$ cat config.mk
export PLATFORM = asap7
export DESIGN_NAME = misc_sequencer
export DESIGN_NICKNAME = d
export VERILOG_FILES = /design/src/rtl/misc_sequencer.sv
export SDC_FILE = /design/constraint.sdc
export NUM_CORES = 1
export LEC_CHECK = 0
export BUFFER_PORTS_ARGS = -buffer_cell BUFx2_ASAP7_75t_R
export CORE_AREA = 1 1 7.3 7.5
export CORNER = BC
export CTS_CLUSTER_DIAMETER = 15
export DETAILED_ROUTE_END_ITERATION = 8
export DIE_AREA = 0 0 8.3 8.5
export MAX_ROUTING_LAYER = M5
export PLACE_DENSITY_LB_ADDON = 0.25
export SYNTH_ARGS = -nofsm -noshare
export SYNTH_HDL_FRONTEND = slang
export SYNTH_SLANG_ARGS = --single-unit
$ cat constraint.sdc
# times in ps, capacitances in fF
create_clock -name CLK -period 180 [get_ports CLK]
set_input_delay 27 -clock CLK [delete_from_list [all_inputs] [get_ports CLK]]
set_output_delay 27 -clock CLK [all_outputs]
set_load 0.5 [all_outputs]
$ cat src/rtl/misc_sequencer.sv
// misc_sequencer: multi-cycle FETCH/DECODE/EXECUTE/MEMORY/WRITEBACK sequencer
// for the MISC-V core. It arbitrates one memory port between instruction
// fetch and data access, and generates the per-phase datapath enables.
module misc_sequencer #(
  parameter int unsigned CNT_W = 16
) (
  input  logic             CLK,
  input  logic             reset,
  input  logic             run,
  input  logic [2:0]       opcode,
  input  logic             RegWrite,
  input  logic             MemRead,
  input  logic             MemWrite,
  input  logic             Branch,
  input  logic             JumpOut,
  input  logic             zero,
  input  logic             mem_ready,
  output logic             mem_req,
  output logic             mem_we,
  output logic             mem_ifetch,
  output logic             ir_write,
  output logic             pc_inc,
  output logic             pc_load,
  output logic             reg_we,
  output logic             retire,
  output logic             busy,
  output logic [2:0]       state,
  output logic [CNT_W-1:0] instr_count
);

  typedef enum logic [2:0] {
    S_FETCH     = 3'd0,
    S_DECODE    = 3'd1,
    S_EXECUTE   = 3'd2,
    S_MEMORY    = 3'd3,
    S_WRITEBACK = 3'd4
  } state_t;

  state_t cur, nxt;
  logic   pending, pending_n;
  logic   req, we, ifetch, ir_c, inc_c, load_c, rw_c, ret_c;
  logic   taken;

  // Branch/jump outcome from the opcode field and the ALU zero flag
  always_comb begin
    taken = 1'b0;
    case (opcode)
      3'd4:       taken = zero;
      3'd5:       taken = ~zero;
      3'd6, 3'd7: taken = 1'b1;
      default:    taken = 1'b0;
    endcase
  end

  // Next-state, request and datapath-enable decode
  always_comb begin
    nxt       = cur;
    pending_n = pending;
    req       = 1'b0;
    we        = 1'b0;
    ifetch    = 1'b0;
    ir_c      = 1'b0;
    inc_c     = 1'b0;
    load_c    = 1'b0;
    rw_c      = 1'b0;
    ret_c     = 1'b0;
    case (cur)
      S_FETCH: begin
        // A pending fetch stays asserted even after run drops
        if (run || pending) begin
          req    = 1'b1;
          ifetch = 1'b1;
          if (mem_ready) begin
            ir_c      = 1'b1;
            inc_c     = 1'b1;
            pending_n = 1'b0;
            nxt       = S_DECODE;
          end else begin
            pending_n = 1'b1;
          end
        end
      end
      S_DECODE: nxt = S_EXECUTE;
      S_EXECUTE: begin
        if (MemRead || MemWrite) begin
          nxt = S_MEMORY;
        end else if (Branch || JumpOut) begin
          load_c = taken;
          ret_c  = 1'b1;
          nxt    = S_FETCH;
        end else if (RegWrite) begin
          nxt = S_WRITEBACK;
        end else begin
          ret_c = 1'b1;
          nxt   = S_FETCH;
        end
      end
      S_MEMORY: begin
        req = 1'b1;
        we  = MemWrite;
        if (mem_ready) begin
          if (MemRead) begin
            nxt = S_WRITEBACK;
          end else begin
            ret_c = 1'b1;
            nxt   = S_FETCH;
          end
        end
      end
      S_WRITEBACK: begin
        rw_c  = 1'b1;
        ret_c = 1'b1;
        nxt   = S_FETCH;
      end
      default: nxt = S_FETCH;
    endcase
  end

  // State, pending flag and retired-instruction counter
  always_ff @(posedge CLK or negedge reset) begin
    if (!reset) begin
      cur         <= S_FETCH;
      pending     <= 1'b0;
      instr_count <= '0;
    end else begin
      cur         <= nxt;
      pending     <= pending_n;
      instr_count <= instr_count + CNT_W'(ret_c);
    end
  end

  // Combinational outputs are forced low while reset is held so an aborted
  // request drops immediately rather than at the next edge.
  assign mem_req    = reset & req;
  assign mem_we     = reset & we;
  assign mem_ifetch = reset & ifetch;
  assign ir_write   = reset & ir_c;
  assign pc_inc     = reset & inc_c;
  assign pc_load    = reset & load_c;
  assign reg_we     = reset & rw_c;
  assign retire     = reset & ret_c;
  assign busy       = reset & ((cur != S_FETCH) | req);
  assign state      = cur;

endmodule

==> impl_metrics.toml, run 1 <==
[timing]
setup_viol = 24
maxSlewViolCount = 0
tightest_slew_ps = 39.8
hold_ws_ps = 4.71
relSlewSlack = 0.876
rsz0062_at_grt = "yes"
fmax_mhz = 4680
final.period_utilization = 1.19
min_period_ps = 214
fin_ws_ps = -33.7
finClkSkew_ps = 4.19
hold_viol = 0

[drt]
drtIter0Drc = 33
wire_per_inst_um = 1.56
drc = 0
wl_m4_um = 38
ant_nets = 0
m3WireLength_um = 190
via_per_inst = 5.90
vias = 1492
drtPass1Iterations = 2
wl_m2_um = 140
drt-total-wl_um = 394

[worst_setup_path]
regToRegStartpoint = "state[2]"
worstPathArrival_ps = 187
crit_path_start_kind = "flop"
rrSetupSlack_ps = -34
end_kind = "output pin"
critPathTopFamily = "flip-flops"
reg2reg_to = "instr_count[2]"
crit_buf_inv = 3
crit_top_cell = "BUFx3"
cp.required_ps = 153
cpPeakStageDelay_ps = 52
r2r_cells = 7
critical_path_class = "reg2out"
crit_chain = "INVx2 -> OR5x1 -> OA211x2 -> BUFx3 -> NOR2x1 -> BUFx3"
cp_max_fo = 3
cpMaxStageDelayCell = "DFFASRHQNx1"

[layout]
nets = 221
most-common-layout-cells = "BUFx2, BUFx3, INVx1, DFFASRHQNx1, TIEHIx1"
synthToLayoutAreaGrowth_pct = 45.3
antennaDiodeCount = 0
final_layout_size_suffix_gt1_frac = 0.488
finish.utilization = 0.654
layout.filler_cells = 199
layout_commonest_cell = "BUFx2"

[cts]
h-tree-depth = 1
cts_buffers = 3
insertion_delay_ps = 36
clockBufferDepth = 2
clk_pin_slew_ps = 27
clock-root-buffer = "BUFx2"
cts_tree = "done"
cts_sinks = 20

[floorplan]
die_h_um = 8.50
die_area_um2 = 70.6
initial_core_util = 0.450
die_w_um = 8.30
num_rows = 23
io_pins = 41
core_area_um2 = 38.9

[run_status]
violations = "negative setup slack"
status = "complete, but fails checks"

[global_routing]
grt_pass1_vias = 1433
grt_max_degree = 17
grt_use_total = 0.0960
grt_pass1_wl_um = 644
gr-total-overflow = 0

[power_and_ir_drop]
power_density_nw_per_um2 = 41600
clock_power_share = 0.079
vdd_drop_max_mv = 9.76
p_comb_frac = 0.599
leakagePower_uw = 0.0153
switchingPower_uw = 383
cellInternalPower_uw = 675
power.share.sequential = 0.322
swShare = 0.362

[yosys]
synth-seq-cells = 20
ys_seq_area_frac = 0.433
ys_warn_count = 1
netlist_area_um2 = 17.5
avgSynthCellArea_um2 = 0.147
ys_types = 26
syn_inst = 119

[placed_design]
port_buffers = 40
place_hpwl_um = 286
gp_congestion = 0.565

[hold_path]
hold_path.class = "in2reg"
worstHoldStart = "run"
worstHoldEndpoint = "pending"
hold_path_depth = 3

[flow_run]
drv_cap = 0
-- layer usage --
metal,part of all wire,track usage,vias to the layer above
M7,0,-,-
M6,0,-,0
M5,0.061,0.0320,0
M4,0.096,0.0268,25
M3,0.48,0.149,111
M2,0.36,0.153,807
M1,-,-,549
-- sequential cells by signal (all words and copies together) (netlist names) --
signal       flops
instr_count     16
state            3
pending          1
-- synthesized netlist by cell type --
cell         count  area (um2)
DFFASRHQNx1     20        7.58
BUFx12f          1       0.262
XOR2x2           1       0.160
INVx2            3       0.175
AOI21x1          3       0.350
AND2x2           3       0.262
AND4x2           1       0.117
OA211x2          4       0.467
OR5x1            8       0.933
OR3x1            6       0.525
NOR2x1           3       0.262
OAI21x1          1       0.117
AO21x1           4       0.350
OR3x4            1       0.131
NAND2x1          1      0.0875
XNOR2x2          8        1.28
TIEHIx1          1      0.0437
XNOR2x1          7        1.22
INVx1           20       0.875
OR4x2            2       0.233
BUFx2            3       0.219
OR4x1            9       0.919
AND3x1           4       0.350
INVx3            1      0.0729
BUFx6f           2       0.292
AND4x1           2       0.204
-- logic make-up after synthesis --
| kind of cell | share of synthesized area |
|---|---|
| and+or+nand+nor | 0.230 |
| buffers and inverters | 0.108 |
| DFF | 0.433 |
| xor gates and xnor gates | 0.153 |
| AOI/OAI and AO/OA | 0.0733 |
| other | 0.00250 |
-- worst register-to-register path, stage delays in order (launching register included) --
cell and delay, ps:
DFFASRHQNx1 52, INVx2 9, OR5x1 32, OA211x2 24, BUFx3 16, BUFx6f 14
OR3x4 34, XNOR2x2 22
-- power groups by stage --
stage | combinational, uW | sequential (uW) | clock [uW]
4_1_cts | 638 | 340 | 82.5
3_3_place_gp | 537 | 345 | 0
3_5_place_dp | 545 | 346 | 0
5_1_grt | 660 | 346 | 87.6
6_report | 634 | 341 | 83.3
2_1_floorplan | 348 | 359 | 0
-- cell type report --
cell class              instances  area, um2  area share
multi-input cells              68       8.16       0.321
flip-flops and latches         20       7.58       0.298
repair buffers                 71       6.05       0.238
well taps                      46       1.34      0.0528
inverters                      24       1.12      0.0442
tie cells                      20      0.875      0.0344
clock buffers                   3      0.219     0.00860
clock inverters                 1     0.0729     0.00287
-- what timing repair did --
item,4_1_cts,5_1_grt
cloned,1,0
hold buffers,2,0
setup buffers,11,2
resized for setup,16,5
hold endpoints to repair,5,0
pin swaps,6,13
endpoints found under the setup margin,25,25
-- through the flow --
step | TNS [ps] | instance area (um2) | setup slack [ps] | power, uW | instances
6_report | -577 | 25.4 | -33.7 | 1060 | 253
5_1_grt | -679 | 25.4 | -39.5 | 1090 | 253
4_1_cts | -661 | 25.4 | -34.0 | 1060 | 253
3_5_place_dp | -181 | 23.4 | -21.6 | 892 | 236
3_3_place_gp | -151 | 23.4 | -18.8 | 882 | 236
2_1_floorplan | -325 | 18.4 | -27.9 | 707 | 138
-- worst max-delay path by stage --
stage | from | endpoint | slack (ps) | depth (start not counted)
final | state[2] | retire | -34 | 6
after global placement | state[0] | instr_count[2] | -19 | 4
after detailed placement | state[0] | instr_count[2] | -22 | 4
after CTS | state[0] | retire | -34 | 6
after global routing | state[2] | retire | -40 | 6
after floorplan | state[0] | instr_count[13] | -28 | 7
Note: power is estimated with default switching activity, not from simulation.
==> inputs of run 2 (changes only) <==
Settings changed: PLACE_DENSITY set to 0.74, PLACE_DENSITY_LB_ADDON 0.25 to not set.
==> impl_metrics.toml, run 2 (synthesized netlist as in run 1, its figures left out) <==
[drt]
wire_per_inst_um = 1.42
drt-total-wl_um = 363
vias = 1371
ant_nets = 0
drtPass1Iterations = 2
drtIter0Drc = 6
via_per_inst = 5.36
drc = 0

[power_and_ir_drop]
vdd_drop_max_mv = 12.1
leakagePower_uw = 0.0153
p_comb_frac = 0.597
switchingPower_uw = 376
power_uw = 1050
power.share.sequential = 0.325
cellInternalPower_uw = 673
swShare = 0.358
power_density_nw_per_um2 = 41000
clock_power_share = 0.078

[floorplan]
num_rows = 23
die_w_um = 8.30
core_area_um2 = 38.9
die_area_um2 = 70.6
die_h_um = 8.50
initial_core_util = 0.450
io_pins = 41

[global_routing]
grt_pass1_vias = 1431
grt_max_degree = 17
gr-total-overflow = 0
grt_use_total = 0.0904
m4_usage = 0.0179
grt_pass1_wl_um = 609
grt_most_used_layer = "M2"
use_m2 = 0.151
grtUsagem3 = 0.149

[cts]
cts_buffers = 3
insertion_delay_ps = 35
clock-root-buffer = "BUFx2"
h-tree-depth = 1
cts_sinks = 20
cts_tree = "done"
clockBufferDepth = 2
clk_pin_slew_ps = 28

[worst_setup_path]
rrSetupSlack_ps = -34
cpMaxStageDelayCell = "DFFASRHQNx1"
r2r_cells = 5
cp-endpoint = "retire"
cp_max_fo = 4
regToRegStartpoint = "state[0]"
crit_chain = "OR5x1 -> OA211x2 -> BUFx6f -> NOR2x1 -> BUFx3"
cpPeakStageDelay_ps = 57
crit_path_start_kind = "flop"
cp.required_ps = 153
reg2reg_to = "instr_count[10]"
worstPathArrival_ps = 191
critical_path_class = "reg2out"
startpoint = "state[0]"
end_kind = "output pin"

[timing]
tightest_slew_ps = 40.3
relSlewSlack = 0.874
final.period_utilization = 1.21
finClkSkew_ps = 3.45
fin_ws_ps = -38.4
rsz0062_at_grt = "yes"
maxSlewViolCount = 0
fmax_mhz = 4580
hold_viol = 0
setup_viol = 25
min_period_ps = 218

[placed_design]
place_hpwl_um = 294
pre_cts_slack_ps = -23.3
gp_congestion = 0.587
port_buffers = 40

[layout]
most-common-layout-cells = "BUFx2, BUFx3, INVx1, DFFASRHQNx1, TIEHIx1"
synthToLayoutAreaGrowth_pct = 46.1
final_layout_size_suffix_gt1_frac = 0.490
multiInputGateArea_um2 = 8.21
antennaDiodeCount = 0
largest_register_ffs = 16
nets = 224
top_register = "instr_count"
regArea_um2 = 7.58
layout.filler_cells = 200
layout_commonest_cell = "BUFx2"

[hold_path]
hold_path.class = "in2reg"

[flow_run]
drv_cap = 0

[run_status]
violations = "negative setup slack"
status = "complete, but fails checks"
## run 2: changes by cell type in the layout (fill, tap and decap cells not counted), sizes merged
cell	change
BUF	+3
## run 2: worst min-delay path by stage
stage / from / to / slack (ps) / cells past startpoint
finish: run / pending / 4 / 3
global placement: reset / state[2] / 32 / 1
floorplan: reset / instr_count[0] / 10 / 0
detailed placement: reset / state[2] / 32 / 1
global route: run / pending / 3 / 3
CTS: run / pending / 4 / 3
## run 2: per-layer routing
| metal | share of wire | routed length [um] |
|---|---|---|
| M7 | 0 | 0 |
| M6 | 0 | 0 |
| M5 | 0.025 | 9 |
| M4 | 0.080 | 29 |
| M3 | 0.50 | 183 |
| M2 | 0.39 | 140 |
## run 2: worst max-delay path: cells and delay by family (launching register included)
family,cells,cell delay [ps]
compound gates,1,29
flops,1,57
buf+inv,2,26
simple gates,2,42
## run 2: final cells by class
cell class                      instances  share of cell area
Multi-Input combinational cell         68               0.321
Clock inverter                          1             0.00285
Tie cell                               20              0.0342
Clock buffer                            3             0.00856
Sequential cell                        20               0.297
Tap cell                               46              0.0525
Timing Repair Buffer                   74               0.240
Inverter                               24              0.0439
## run 2: timing repair
| action | CTS | global route |
|---|---|---|
| endpoints found under the setup margin | 26 | 25 |
| setup buffers | 7 | 3 |
| endpoints found under the hold margin | 4 | 0 |
| resized for setup | 10 | 4 |
| pin swaps | 7 | 2 |
| hold buffers | 2 | 0 |
## run 2: through the flow
stage	TNS, ps	util	hold slack (ps)	instances	area (um2)
after floorplan	-325	-	10.1	138	18.4
after global placement	-187	0.614	32.1	241	23.9
after detailed placement	-244	0.614	32.1	241	23.9
after CTS	-579	0.648	3.56	253	25.2
after global routing	-712	0.657	2.82	256	25.6
final	-610	0.657	4.35	256	25.6
## run 2: power by group through the flow
stage	Combinational, uW	Sequential (uW)	Clock, uW
finish	626	340	82.2
global route	656	346	88.9
CTS	610	340	84.0
detailed placement	542	364	0
global placement	534	361	0
floorplan	348	359	0
